`src/rtl/lc3b_types_pkg.sv`:
```
// Shared LC-3b datapath types: memory-access FSM states and lane-index sizing.
package lc3b_types;

    typedef enum logic [1:0] {
        IDLE   = 2'd0,
        ACCESS = 2'd1,
        DONE   = 2'd2
    } lc3b_mem_state;

    // Width of the byte-lane index for a data bus of data_w bits (at least 1).
    function automatic int unsigned lane_idx_w(input int unsigned data_w);
        return ((data_w / 8) > 1) ? $clog2(data_w / 8) : 1;
    endfunction

endpackage

```
`src/rtl/lc3b_lane_align.sv`:
```
// Byte-lane steering: replicate/enable lanes for stores, extract and zero-extend for loads.
module lc3b_lane_align #(
    parameter int unsigned DATA_W = 16,
    parameter int unsigned LB     = 1
) (
    input  logic [LB-1:0]         lane,
    input  logic                  byte_mode,
    input  logic [DATA_W-1:0]     wdata,
    input  logic [DATA_W-1:0]     rdata_raw,
    output logic [DATA_W-1:0]     store_data,
    output logic [DATA_W/8-1:0]   byte_enable,
    output logic [DATA_W-1:0]     load_data
);
    localparam int unsigned NL = DATA_W / 8;

    // Word accesses pass straight through; byte accesses work on one lane.
    always_comb begin
        store_data  = wdata;
        byte_enable = '1;
        load_data   = rdata_raw;
        if (byte_mode) begin
            store_data  = {NL{wdata[7:0]}};
            byte_enable = NL'(1) << lane;
            load_data   = DATA_W'(rdata_raw[lane*8 +: 8]);
        end
    end

endmodule

```
`src/rtl/lc3b_mem_access.sv`:
```
// MAR/MDR memory-access unit: latches a request on start, runs the
// mem_read/mem_write handshake until mem_resp and returns load data.
// Optional abort-on-timeout is enabled with `define MEM_TIMEOUT_EN.
module lc3b_mem_access
    import lc3b_types::*;
#(
    parameter int unsigned DATA_W         = 16,
    parameter int unsigned ADDR_W         = 16,
    parameter int unsigned TIMEOUT_CYCLES = 64
) (
    input  logic                  clk,
    input  logic                  rst,
    input  logic                  start,
    input  logic                  is_write,
    input  logic                  byte_mode,
    input  logic [ADDR_W-1:0]     addr,
    input  logic [DATA_W-1:0]     wdata,
    output logic                  busy,
    output logic                  done,
    output logic [DATA_W-1:0]     rdata,
    output logic                  timeout_err,
    output logic [ADDR_W-1:0]     mem_address,
    output logic                  mem_read,
    output logic                  mem_write,
    output logic [DATA_W/8-1:0]   mem_byte_enable,
    output logic [DATA_W-1:0]     mem_wdata,
    input  logic [DATA_W-1:0]     mem_rdata,
    input  logic                  mem_resp
);
    localparam int unsigned LB = lane_idx_w(DATA_W);
    localparam int unsigned NL = DATA_W / 8;

    lc3b_mem_state state_q, state_d;

    logic [ADDR_W-1:0] mar_q;
    logic [DATA_W-1:0] mdr_q;
    logic              byte_mode_q;
    logic [DATA_W-1:0] rdata_d;
    logic              busy_d, done_d, timeout_d;
    logic              mem_read_d, mem_write_d;
    logic [NL-1:0]     be_d;
    logic              latch;

    logic [LB-1:0]     lane;
    logic              lane_byte_mode;
    logic [DATA_W-1:0] store_data;
    logic [NL-1:0]     lane_be;
    logic [DATA_W-1:0] load_data;

`ifdef MEM_TIMEOUT_EN
    localparam int unsigned CW = $clog2(TIMEOUT_CYCLES + 1);
    logic [CW-1:0] cnt_q, cnt_d;
`endif

    // In IDLE the aligner steers the incoming request; afterwards the latched MAR.
    assign lane           = (state_q == IDLE) ? addr[LB-1:0] : mar_q[LB-1:0];
    assign lane_byte_mode = (state_q == IDLE) ? byte_mode : byte_mode_q;

    lc3b_lane_align #(
        .DATA_W (DATA_W),
        .LB     (LB)
    ) u_lane_align (
        .lane        (lane),
        .byte_mode   (lane_byte_mode),
        .wdata       (wdata),
        .rdata_raw   (mem_rdata),
        .store_data  (store_data),
        .byte_enable (lane_be),
        .load_data   (load_data)
    );

    // Memory sees a lane-aligned address; MAR and MDR are both registers.
    assign mem_address = {mar_q[ADDR_W-1:LB], LB'(0)};
    assign mem_wdata   = mdr_q;

    // Next-state and next-output logic.
    always_comb begin
        state_d     = state_q;
        busy_d      = 1'b0;
        done_d      = 1'b0;
        timeout_d   = 1'b0;
        mem_read_d  = 1'b0;
        mem_write_d = 1'b0;
        be_d        = '0;
        latch       = 1'b0;
        rdata_d     = rdata;
`ifdef MEM_TIMEOUT_EN
        cnt_d       = cnt_q;
`endif
        case (state_q)
            IDLE: begin
                if (start) begin
                    state_d     = ACCESS;
                    busy_d      = 1'b1;
                    latch       = 1'b1;
                    mem_read_d  = ~is_write;
                    mem_write_d = is_write;
                    be_d        = is_write ? lane_be : '0;
`ifdef MEM_TIMEOUT_EN
                    cnt_d       = '0;
`endif
                end
            end
            ACCESS: begin
                busy_d = 1'b1;
                if (mem_resp) begin
                    state_d = DONE;
                    done_d  = 1'b1;
                    if (mem_read) rdata_d = load_data;
                end
`ifdef MEM_TIMEOUT_EN
                else if (cnt_q == CW'(TIMEOUT_CYCLES - 1)) begin
                    state_d   = DONE;
                    done_d    = 1'b1;
                    timeout_d = 1'b1;
                    rdata_d   = '0;
                end
`endif
                else begin
                    mem_read_d  = mem_read;
                    mem_write_d = mem_write;
                    be_d        = mem_byte_enable;
`ifdef MEM_TIMEOUT_EN
                    cnt_d       = cnt_q + CW'(1);
`endif
                end
            end
            DONE: begin
                state_d = IDLE;
            end
            default: begin
                state_d = IDLE;
            end
        endcase
    end

    // State, request registers and registered outputs.
    always_ff @(posedge clk) begin
        if (rst) begin
            state_q         <= IDLE;
            mar_q           <= '0;
            mdr_q           <= '0;
            byte_mode_q     <= 1'b0;
            rdata           <= '0;
            busy            <= 1'b0;
            done            <= 1'b0;
            timeout_err     <= 1'b0;
            mem_read        <= 1'b0;
            mem_write       <= 1'b0;
            mem_byte_enable <= '0;
`ifdef MEM_TIMEOUT_EN
            cnt_q           <= '0;
`endif
        end else begin
            state_q         <= state_d;
            rdata           <= rdata_d;
            busy            <= busy_d;
            done            <= done_d;
            timeout_err     <= timeout_d;
            mem_read        <= mem_read_d;
            mem_write       <= mem_write_d;
            mem_byte_enable <= be_d;
`ifdef MEM_TIMEOUT_EN
            cnt_q           <= cnt_d;
`endif
            if (latch) begin
                mar_q       <= addr;
                byte_mode_q <= byte_mode;
                if (is_write) mdr_q <= store_data;
            end
        end
    end

endmodule

```
`config.mk`:
```
export PLATFORM = ihp-sg13g2
export DESIGN_NAME = lc3b_mem_access
export DESIGN_NICKNAME = d
export VERILOG_FILES = /design/src/rtl/lc3b_types_pkg.sv /design/src/rtl/lc3b_lane_align.sv /design/src/rtl/lc3b_mem_access.sv
export SDC_FILE = /design/constraint.sdc
export NUM_CORES = 1
export LEC_CHECK = 0
export ABC_AREA = 1
export CAP_MARGIN = 20
export CORE_MARGIN = 25
export CORE_UTILIZATION = 60
export CTS_BUF_LIST = sg13g2_buf_8
export DETAILED_ROUTE_END_ITERATION = 10
export DONT_BUFFER_PORTS = 1
export PLACE_DENSITY = 0.9
export RECOVER_POWER = 50
export SETUP_SLACK_MARGIN = 0.3
export SLEW_MARGIN = 20
export SYNTH_ARGS = -nofsm -noshare
export SYNTH_HDL_FRONTEND = slang
export SYNTH_HIERARCHICAL = 1
export SYNTH_SLANG_ARGS = --single-unit
```
`constraint.sdc`:
```
create_clock -name clk -period 1.4 [get_ports clk]
set_input_delay 0.21 -clock clk [delete_from_list [all_inputs] [get_ports clk]]
set_output_delay 0.21 -clock clk [all_outputs]
set_load 0.05 [all_outputs]
```
==> metrics.md, run 1 <==
| Metric | Value |
|---|---|
| First-pass detailed-route iteration total | `4` |
| Tapcells | `0` |
| Drt drc | `0` |
| Vias per inst | `5.54` |
| Synth Flop Type | `dfrbpq_1` |
| Endpoints failing setup | `0` |
| Synth top area share | `0.519` |
| CP required | `1.49 ns` |
| Starting Density | `0.630` |
| Fin. max-slew vios | `0` |
| Area grow syn2layout | `16.1%` |
| Post-DP HPWL | `9090 um` |
| Placed cells | `409` |
| List of most frequent post-synthesis cells | `nor2_1, dfrbpq_1, nand2_1, buf_1, nor3_1` |
| Design area | `6240 um2` |
| Die width | `145 um` |
| Max IR drop VDD | `9460 uV` |
| Row count | `24` |
| Final WS setup | `0.292 ns` |
| Setup Skew | `0.00314 ns` |
| Worst Setup Path Type | `reg2reg` |
| Seq. cell area | `2790 um2` |
| Worst min-delay path class | `in2reg` |
| IO Count | `109` |
| CP Capture Type | `flip-flop` |
| CTS Buffer Depth | `2` |
| CTS HTree Levels | `4` |
| Worst slew margin | `0.891` |
| Startpoint Class | `flip-flop` |
| Max-cap violations | `0` |
| Netlist cell types | `22` |
| Fin cells | `440` |
| Core footprint | `8530 um2` |
| Pre-CTS WS | `0.235 ns` |
| Initial antenna violation count | `0` |
| Drt first-iter violations | `245` |
| Routed wire length | `11500 um` |
| Syn avg cell area | `14.3 um2` |
| Multi-input combinational cell area | `2040 um2` |
| CTS tree | `built` |
| Metal2 WL | `5910 um` |
| Die Y | `145 um` |
| Most numerous cell in the Yosys netlist | `nor2_1` |
| Setup TNS | `0 ns` |
| Port bufs | `0` |
| Die ar. | `20900 um2` |
| First-pass GRT wire length | `16700 um` |
| Total power | `4.17 mW` |
| Post-synthesis sequential area ratio | `0.519` |
| Metal3 WL post-DR | `5040 um` |
| DR WL Metal4 | `538 um` |
| Post-layout util | `0.732` |
| YS warnings | `4` |
| Max-fanout violation count | `1` |
| Insertion delay to the later sink of the worst-skew pair | `0.22 ns` |
| NumNets Final | `489` |
| Share of cells above drive strength 1 | `0.130` |
| Minimum clock period | `1.11 ns` |
| Via Count | `2438` |
| Clock slew at reported path FFs | `0.03 ns` |
| Final Cycle Share | `0.791` |
| Failing checks | `max-fanout violations` |
| PD cells | `668 nW/um2` |
| Vias in the first global route | `2361` |
| DP Area | `5530 um2` |
| Total grt overflow | `0` |
| Hold_ws | `0.0483 ns` |
| Critical path peak fanout | `8` |
| Fill cells | `380` |
| Seq cells post-synth | `57` |
| Peak Freq | `903 MHz` |
| Clk sinks | `57` |
| Pin slew with the least headroom to its limit | `0.273 ns` |
| Leakage | `180 nW` |
| RSZ-0062 raised after global routing | `yes` |
| Root buffer cell | `buf_8` |
| Outcome | `finished, violations left` |
| Antenna-violating nets left | `0` |
| Post-synthesis cell area | `5380 um2` |
| Routed len/inst | `26.1 um` |
| GPL Wtd Cong | `0.535` |
| Cell taking the most area after synthesis | `dfrbpq_1` |
| Fin. Hold Viols | `0` |
| Critical Path AT | `1.20 ns` |
| GRT Total Usage | `0.0734` |
| Synth Instances | `376` |
| Hold_buf cts | `0` |
| Largest net degree at the start of global routing | `43` |
| Ant diodes | `0` |
| Top cells by area, synth | `dfrbpq_1, nor2_1, nand2_1, nor3_1, buf_1` |
| CTS buffer count | `17` |
[cells in the final DEF (no fill, tap or decap), drive strengths merged]
cell      n
nor3     36
nand3     8
nand4    18
o21ai     8
mux2      2
tiehi    57
nand2    49
nor2b     8
nor2    105
nand2b    1
tielo     2
dfrbpq   57
inv      38
a21oi     4
buf      47
[cell families (layout without fill, tap and decap cells)]
group,count (synthesis),count (layout),synth area share
compound gates,12,12,0.0202
other cells,2,59,0.00270
mux,2,2,0.00675
simple gates,225,225,0.337
flops,57,57,0.519
buf+inv,78,85,0.114
[report_power, final]
group	total (mW)	internal, mW	switching (mW)
registers	2.49	2.32	0.171
logic	0.317	0.136	0.180
clock network	1.37	0.895	0.472
total	4.17	3.35	0.823
[cell type report]
class,count,share of cell area
sequential,57,0.447
multi-input combinational,239,0.328
tie,59,0.0686
clock buffer,17,0.0642
timing repair buffer,30,0.0581
inverter,31,0.0282
clock inverter,7,0.00610
[sequential cells by signal, summed over array words and instances, names as in the netlist, 2 cells and up]
name             cells
mar_q               16
state_q              2
rdata               16
mem_wdata           16
mem_byte_enable      2
[path summary, 6_finish.rpt]
check                               start                         endpoint  slack, ns  cells past startpoint
hold / removal                        rst  mem_byte_enable[1]$_SDFFE_PP0P_       0.05                      1
hold reg to reg   state_q[1]$_SDFFE_PP0P_                  busy$_SDFF_PP0_       0.31                      1
setup reg to reg  state_q[0]$_SDFFE_PP0P_            rdata[1]$_SDFFE_PP0P_       0.29                      9
setup / recovery  state_q[0]$_SDFFE_PP0P_            rdata[1]$_SDFFE_PP0P_       0.29                      9
[what timing repair did]
item | CTS | global route
gates cloned | 0 | 0
resized for setup | 10 | 37
setup endpoints to repair | 38 | 43
setup buffers | 2 | 5
pin swaps | 0 | 10
[layer usage]
metal   vias up  part of all wire  GRT usage
Metal5        -                 0          0
Metal3       81              0.44      0.114
Metal2     1080              0.51      0.184
Metal1     1277                 -          -
Metal4        0             0.047    0.00407
[worst max-delay path, cell delays in order (launching register included)]
cell,delay (ns)
dfrbpq_1,0.19
nor2_2,0.09
mux2_2,0.25
buf_1,0.10
nand2_2,0.04
buf_8,0.09
nand2_1,0.06
nand2_1,0.06
nor2_2,0.04
nor3_2,0.07
Power figures use the tool's default switching activity.
==> run 2, diff against run 1 <==
--- a/config.mk
+++ b/config.mk
@@ -8,7 +8,7 @@
 export ABC_AREA = 1
 export CAP_MARGIN = 20
 export CORE_MARGIN = 25
-export CORE_UTILIZATION = 60
+export CORE_UTILIZATION = 57
 export CTS_BUF_LIST = sg13g2_buf_8
 export DETAILED_ROUTE_END_ITERATION = 10
 export DONT_BUFFER_PORTS = 1
==> constraint.sdc (replaced) <==
create_clock -name clk -period 0.9 [get_ports clk]
set_input_delay 0.135 -clock clk [delete_from_list [all_inputs] [get_ports clk]]
set_output_delay 0.135 -clock clk [all_outputs]
set_load 0.05 [all_outputs]
==> metrics.md, run 2 (synthesized netlist as in run 1, its figures left out) <==
| Metric | Value |
|---|---|
| Tapcells | `0` |
| Starting Density | `0.590` |
| First-pass GRT wire length | `21800 um` |
| Total grt overflow | `0` |
| Routed len/inst | `27.2 um` |
| Insertion delay to the later sink of the worst-skew pair | `0.22 ns` |
| First-pass detailed-route iteration total | `4` |
| Reg2reg start | `state_q[1]$_SDFFE_PP0P_` |
| Pint | `5.53 mW` |
| CP max stage cell | `mux2_2` |
| Via Count | `3096` |
| Largest net degree at the start of global routing | `43` |
| Failing checks | `negative hold slack, max-fanout violations, negative setup slack` |
| Antenna-violating nets left | `0` |
| Peak Freq | `860 MHz` |
| Post-layout util | `0.887` |
| Die width | `147 um` |
| Critical path peak fanout | `7` |
| Fin. max-slew vios | `0` |
| Commonest non-fill, non-tap cell in the layout | `nor2_1` |
| Critical Path, Cell by Cell | `nor2_2 -> mux2_2 -> buf_8 -> buf_8 -> o21ai_1 -> inv_1 -> nand4_1 -> nand2_1 -> nor2_2` |
| Final Cycle Share | `1.29` |
| IO Count | `109` |
| Root buffer cell | `buf_8` |
| GRT Total Usage | `0.0938` |
| CTS HTree Levels | `4` |
| Clk sinks | `57` |
| Placed cells | `478` |
| Highest-count cells in the layout ignoring fill and taps | `nor2_1, buf_8, buf_1, tiehi, dfrbpq_2` |
| NumNets Final | `604` |
| Outcome | `finished, violations left` |
| Row count | `25` |
| Die Y | `147 um` |
| Switching Share | `0.208` |
| CTS buffer count | `17` |
| Flop pwr share | `0.533` |
| Drt first-iter violations | `257` |
| Die ar. | `21600 um2` |
| CP Capture Type | `flip-flop` |
| Hold Startpoint | `rst` |
| DR WL Metal4 | `1130 um` |
| Port bufs | `0` |
| Crit path buffers/inverters | `3` |
| Post-DP HPWL | `9670 um` |
| Pin slew with the least headroom to its limit | `0.147 ns` |
| Hold_ws | `-0.0264 ns` |
| Initial antenna violation count | `0` |
| CTS Buffer Depth | `2` |
| RSZ-0062 raised after global routing | `yes` |
| Metal2 WL | `8260 um` |
| Clk pwr share | `0.312` |
| Ant diodes | `0` |
| Max IR drop VDD | `7760 uV` |
| Worst slew margin | `0.941` |
| Minimum clock period | `1.16 ns` |
| CP required | `0.99 ns` |
| Max-cap violations | `0` |
| Clock slew at reported path FFs | `0.03 ns` |
| PD cells | `863 nW/um2` |
| Max-fanout violation count | `1` |
| Slowest stage delay, CP | `0.21 ns` |
| Critical Path Start | `state_q[1]$_SDFFE_PP0P_` |
| Vias per inst | `5.58` |
| Metal3 WL post-DR | `5720 um` |
| Leakage | `159 nW` |
| P_sw | `1.45 mW` |
| Logic pwr share | `0.156` |
| Worst Setup Path Type | `reg2reg` |
| Final WS setup | `-0.263 ns` |
| Fin. Hold Viols | `40` |
| Startpoint Class | `flip-flop` |
| Drt drc | `0` |
| Vias in the first global route | `3032` |
| Core footprint | `9120 um2` |
| GPL Wtd Cong | `0.586` |
| Critical Path AT | `1.25 ns` |
| Worst min-delay path class | `in2reg` |
| Endpoints failing setup | `54` |
| Routed wire length | `15100 um` |
| CP delay by family, top | `simple AND/OR/NAND/NOR gates` |
| Setup Skew | `0.00313 ns` |
| CTS tree | `built` |
| DP Area | `6230 um2` |
| Pre-CTS WS | `-0.184 ns` |
| Area grow syn2layout | `50.4%` |
| Fin cells | `555` |
| Design area | `8090 um2` |
| Share of cells above drive strength 1 | `0.321` |
==> run 2: changes by cell type in the layout (fill, tap and decap cells not counted), moves of 2 or more <==
cell | before | now
buf_1 | 16 | 69
nor2_2 | 8 | 16
buf_8 | 22 | 76
buf_2 | 6 | 12
dfrbpq_1 | 57 | 3
nor3_1 | 30 | 33
nor2_1 | 97 | 89
buf_4 | 2 | 4
dfrbpq_2 | 0 | 54
nor3_2 | 6 | 3
==> run 2: metal layers <==
| layer | global-route usage | up-vias |
|---|---|---|
| Metal1 | - | 1502 |
| Metal2 | 0.258 | 1439 |
| Metal3 | 0.126 | 153 |
| Metal4 | 0.00764 | 2 |
| Metal5 | 0 | - |
==> run 2: per-stage QoR <==
stage | hold WS, ns | TNS, ns | total power, mW
after detailed placement | 0.214 | -5.98 | 4.43
after global routing | -0.0243 | -11.29 | 7.20
after global placement | 0.209 | -4.47 | 4.41
final | -0.0264 | -7.60 | 6.98
after CTS | -0.0204 | -5.67 | 6.85
after floorplan | 0.236 | -4.09 | 4.33
==> run 2: cell type report <==
cell class | instances | area [um2]
sequential | 57 | 2890
timing repair buffer | 145 | 2100
multi-input combinational | 239 | 2050
fill | 258 | 1030
tie | 59 | 428
clock buffer | 17 | 401
inverter | 31 | 178
clock inverter | 7 | 38.1
==> run 2: repair_timing <==
item	4_1_cts	5_1_grt
endpoints found under the setup margin	109	110
gates resized for setup	213	14
hold endpoints to repair	40	18
pin swaps	6	9
setup buffers	36	17
gates cloned	0	0
==> run 2: power by group through the flow <==
| stage | clock (mW) | combinational (mW) | sequential, mW |
|---|---|---|---|
| 2_1_floorplan | 0 | 0.554 | 3.78 |
| 3_3_place_gp | 0 | 0.732 | 3.67 |
| 3_5_place_dp | 0 | 0.752 | 3.68 |
| 4_1_cts | 2.14 | 0.999 | 3.71 |
| 5_1_grt | 2.31 | 1.16 | 3.73 |
| 6_report | 2.18 | 1.09 | 3.72 |
==> run 2: final timing paths <==
kind | to | slack (ns) | depth (start not counted)
setup / recovery | mem_wdata[10]$_SDFFE_PP0P_ | -0.26 | 9
hold / removal | mar_q[15]$_SDFFE_PP0P_ | -0.03 | 1
setup reg to reg | mem_wdata[10]$_SDFFE_PP0P_ | -0.26 | 9
hold reg to reg | rdata[6]$_SDFFE_PP0P_ | 0.32 | 2
==> run 3, diff against run 2 <==
--- a/config.mk
+++ b/config.mk
@@ -12,8 +12,10 @@
 export CTS_BUF_LIST = sg13g2_buf_8
 export DETAILED_ROUTE_END_ITERATION = 10
 export DONT_BUFFER_PORTS = 1
+export MAX_ROUTING_LAYER = Metal4
 export PLACE_DENSITY = 0.9
 export RECOVER_POWER = 50
+export REMOVE_ABC_BUFFERS = 1
 export SETUP_SLACK_MARGIN = 0.3
 export SLEW_MARGIN = 20
 export SYNTH_ARGS = -nofsm -noshare
==> metrics.md, run 3 (synthesized netlist as in run 1, its figures left out) <==
| Metric | Value |
|---|---|
| Critical Path AT | `1.29 ns` |
| Leakage | `154 nW` |
| Core footprint | `9120 um2` |
| Die ar. | `21600 um2` |
| Pin slew with the least headroom to its limit | `0.207 ns` |
| Via Count | `3232` |
| Max IR drop VDD | `9530 uV` |
| Fin. max-slew vios | `0` |
| Antenna-violating nets left | `0` |
| Clk sinks | `57` |
| Endpoints failing setup | `54` |
| Slowest stage delay, CP | `0.25 ns` |
| Worst Reg-to-Reg Cells | `9` |
| Highest-count cells in the layout ignoring fill and taps | `nor2_1, buf_8, buf_1, tiehi, dfrbpq_2` |
| Post-layout util | `0.905` |
| First-pass detailed-route iteration total | `5` |
| Routed len/inst | `28.5 um` |
| Drt drc | `0` |
| Routed wire length | `15900 um` |
| Largest net degree at the start of global routing | `43` |
| Vias per inst | `5.78` |
| Crit path depth | `9` |
| CTS buffer count | `17` |
| Metal2 WL | `8410 um` |
| Die Y | `147 um` |
| Peak Freq | `843 MHz` |
| GRT Total Usage | `0.123` |
| Commonest non-fill, non-tap cell in the layout | `nor2_1` |
| Root buffer cell | `buf_8` |
| Metal3 global-route usage | `0.116` |
| Worst Setup Path Type | `reg2reg` |
| First-pass GRT wire length | `20700 um` |
| Startpoint Class | `flip-flop` |
| GPL Wtd Cong | `0.671` |
| Failing checks | `negative hold slack, max-fanout violations, negative setup slack` |
| Total power | `7.03 mW` |
| Initial antenna violation count | `0` |
| DP Area | `6120 um2` |
| Critical path peak fanout | `5` |
| Total grt overflow | `0` |
| Worst slew margin | `0.917` |
| Metal2 usage | `0.249` |
| Row count | `25` |
| CTS Buffer Depth | `2` |
| Share of cells above drive strength 1 | `0.352` |
| Max-cap violations | `0` |
| RSZ-0062 raised after global routing | `yes` |
| IO Count | `109` |
| CP max stage cell | `mux2_2` |
| CP delay by family, top | `simple AND/OR/NAND/NOR gates` |
| Pre-CTS WS | `-0.188 ns` |
| Outcome | `finished, violations left` |
| CP Capture Type | `flip-flop` |
| Post-DP HPWL | `9150 um` |
| Busiest grt layer | `Metal2` |
| Starting Density | `0.590` |
| Port bufs | `0` |
| Metal3 WL post-DR | `5880 um` |
| Placed cells | `472` |
| Worst min-delay path class | `in2reg` |
| CP required | `1.01 ns` |
| Design area | `8250 um2` |
| Metal4 global-route usage | `0.00615` |
| CTS tree | `built` |
| CTS HTree Levels | `4` |
| Ant diodes | `0` |
| Setup TNS | `-8.53 ns` |
| NumNets Final | `608` |
| Die width | `147 um` |
| Insertion delay to the later sink of the worst-skew pair | `0.22 ns` |
| Vias in the first global route | `2819` |
| Minimum clock period | `1.19 ns` |
| Area grow syn2layout | `53.4%` |
| Clock slew at reported path FFs | `0.03 ns` |
| Hold Crit Depth | `1` |
| Crit path buffers/inverters | `3` |
| Final WS setup | `-0.287 ns` |
| PD cells | `852 nW/um2` |
| Hold_ws | `-0.0309 ns` |
| Final Cycle Share | `1.32` |
| Setup Skew | `0.00601 ns` |
| Max-fanout violation count | `1` |
| Critical Path, Cell by Cell | `nor2_2 -> mux2_2 -> buf_4 -> buf_8 -> buf_2 -> nand3_1 -> nand2_1 -> nor2_1 -> nor3_1` |
| Fin cells | `559` |
| Fin. Hold Viols | `41` |
| Tapcells | `0` |
| Drt first-iter violations | `318` |
| DR WL Metal4 | `1620 um` |
## run 3: changes by cell type in the layout (fill, tap and decap cells not counted), sizes merged
cell,delta
buf,+4
## run 3: where the power goes
part / internal [mW] / total [mW] / switching, mW
Combinational: 0.519 / 1.13 / 0.608
Sequential: 3.64 / 3.72 / 0.0795
Clock: 1.39 / 2.18 / 0.786
Total: 5.55 / 7.03 / 1.47
## run 3: worst register-to-register path, stage by stage (launching register included)
cell	delay, ns
dfrbpq_2	0.19
nor2_2	0.07
mux2_2	0.25
buf_4	0.11
buf_8	0.07
buf_2	0.10
nand3_1	0.06
nand2_1	0.08
nor2_1	0.10
nor3_1	0.05
## run 3: worst paths after layout
path | startpoint | end | slack, ns
worst max-delay path | state_q[1]$_SDFFE_PP0P_ | rdata[6]$_SDFFE_PP0P_ | -0.29
worst min-delay path | rst | rdata[2]$_SDFFE_PP0P_ | -0.03
worst max register to register | state_q[1]$_SDFFE_PP0P_ | rdata[6]$_SDFFE_PP0P_ | -0.29
worst min register to register | mar_q[2]$_SDFFE_PP0P_ | mar_q[2]$_SDFFE_PP0P_ | 0.33
## run 3: timing repair
item / CTS / global route
setup buffers: 32 / 31
gates cloned: 0 / 0
pin swaps: 2 / 23
hold endpoints to repair: 32 / 39
resized for setup: 220 / 49
endpoints found under the setup margin: 109 / 109
## run 3: area by class of cell
cell class / instances / area [um2]
clock buffer: 17 / 401
clock inverter: 7 / 38.1
fill: 238 / 865
inverter: 31 / 178
multi-input combinational: 239 / 2120
sequential: 57 / 2890
tie: 59 / 428
timing repair buffer: 149 / 2200
## run 3: per-layer routing
| layer | vias up | share of wire |
|---|---|---|
| Metal5 | - | 0 |
| Metal2 | 1496 | 0.53 |
| Metal1 | 1511 | - |
| Metal3 | 225 | 0.37 |
| Metal4 | 0 | 0.10 |
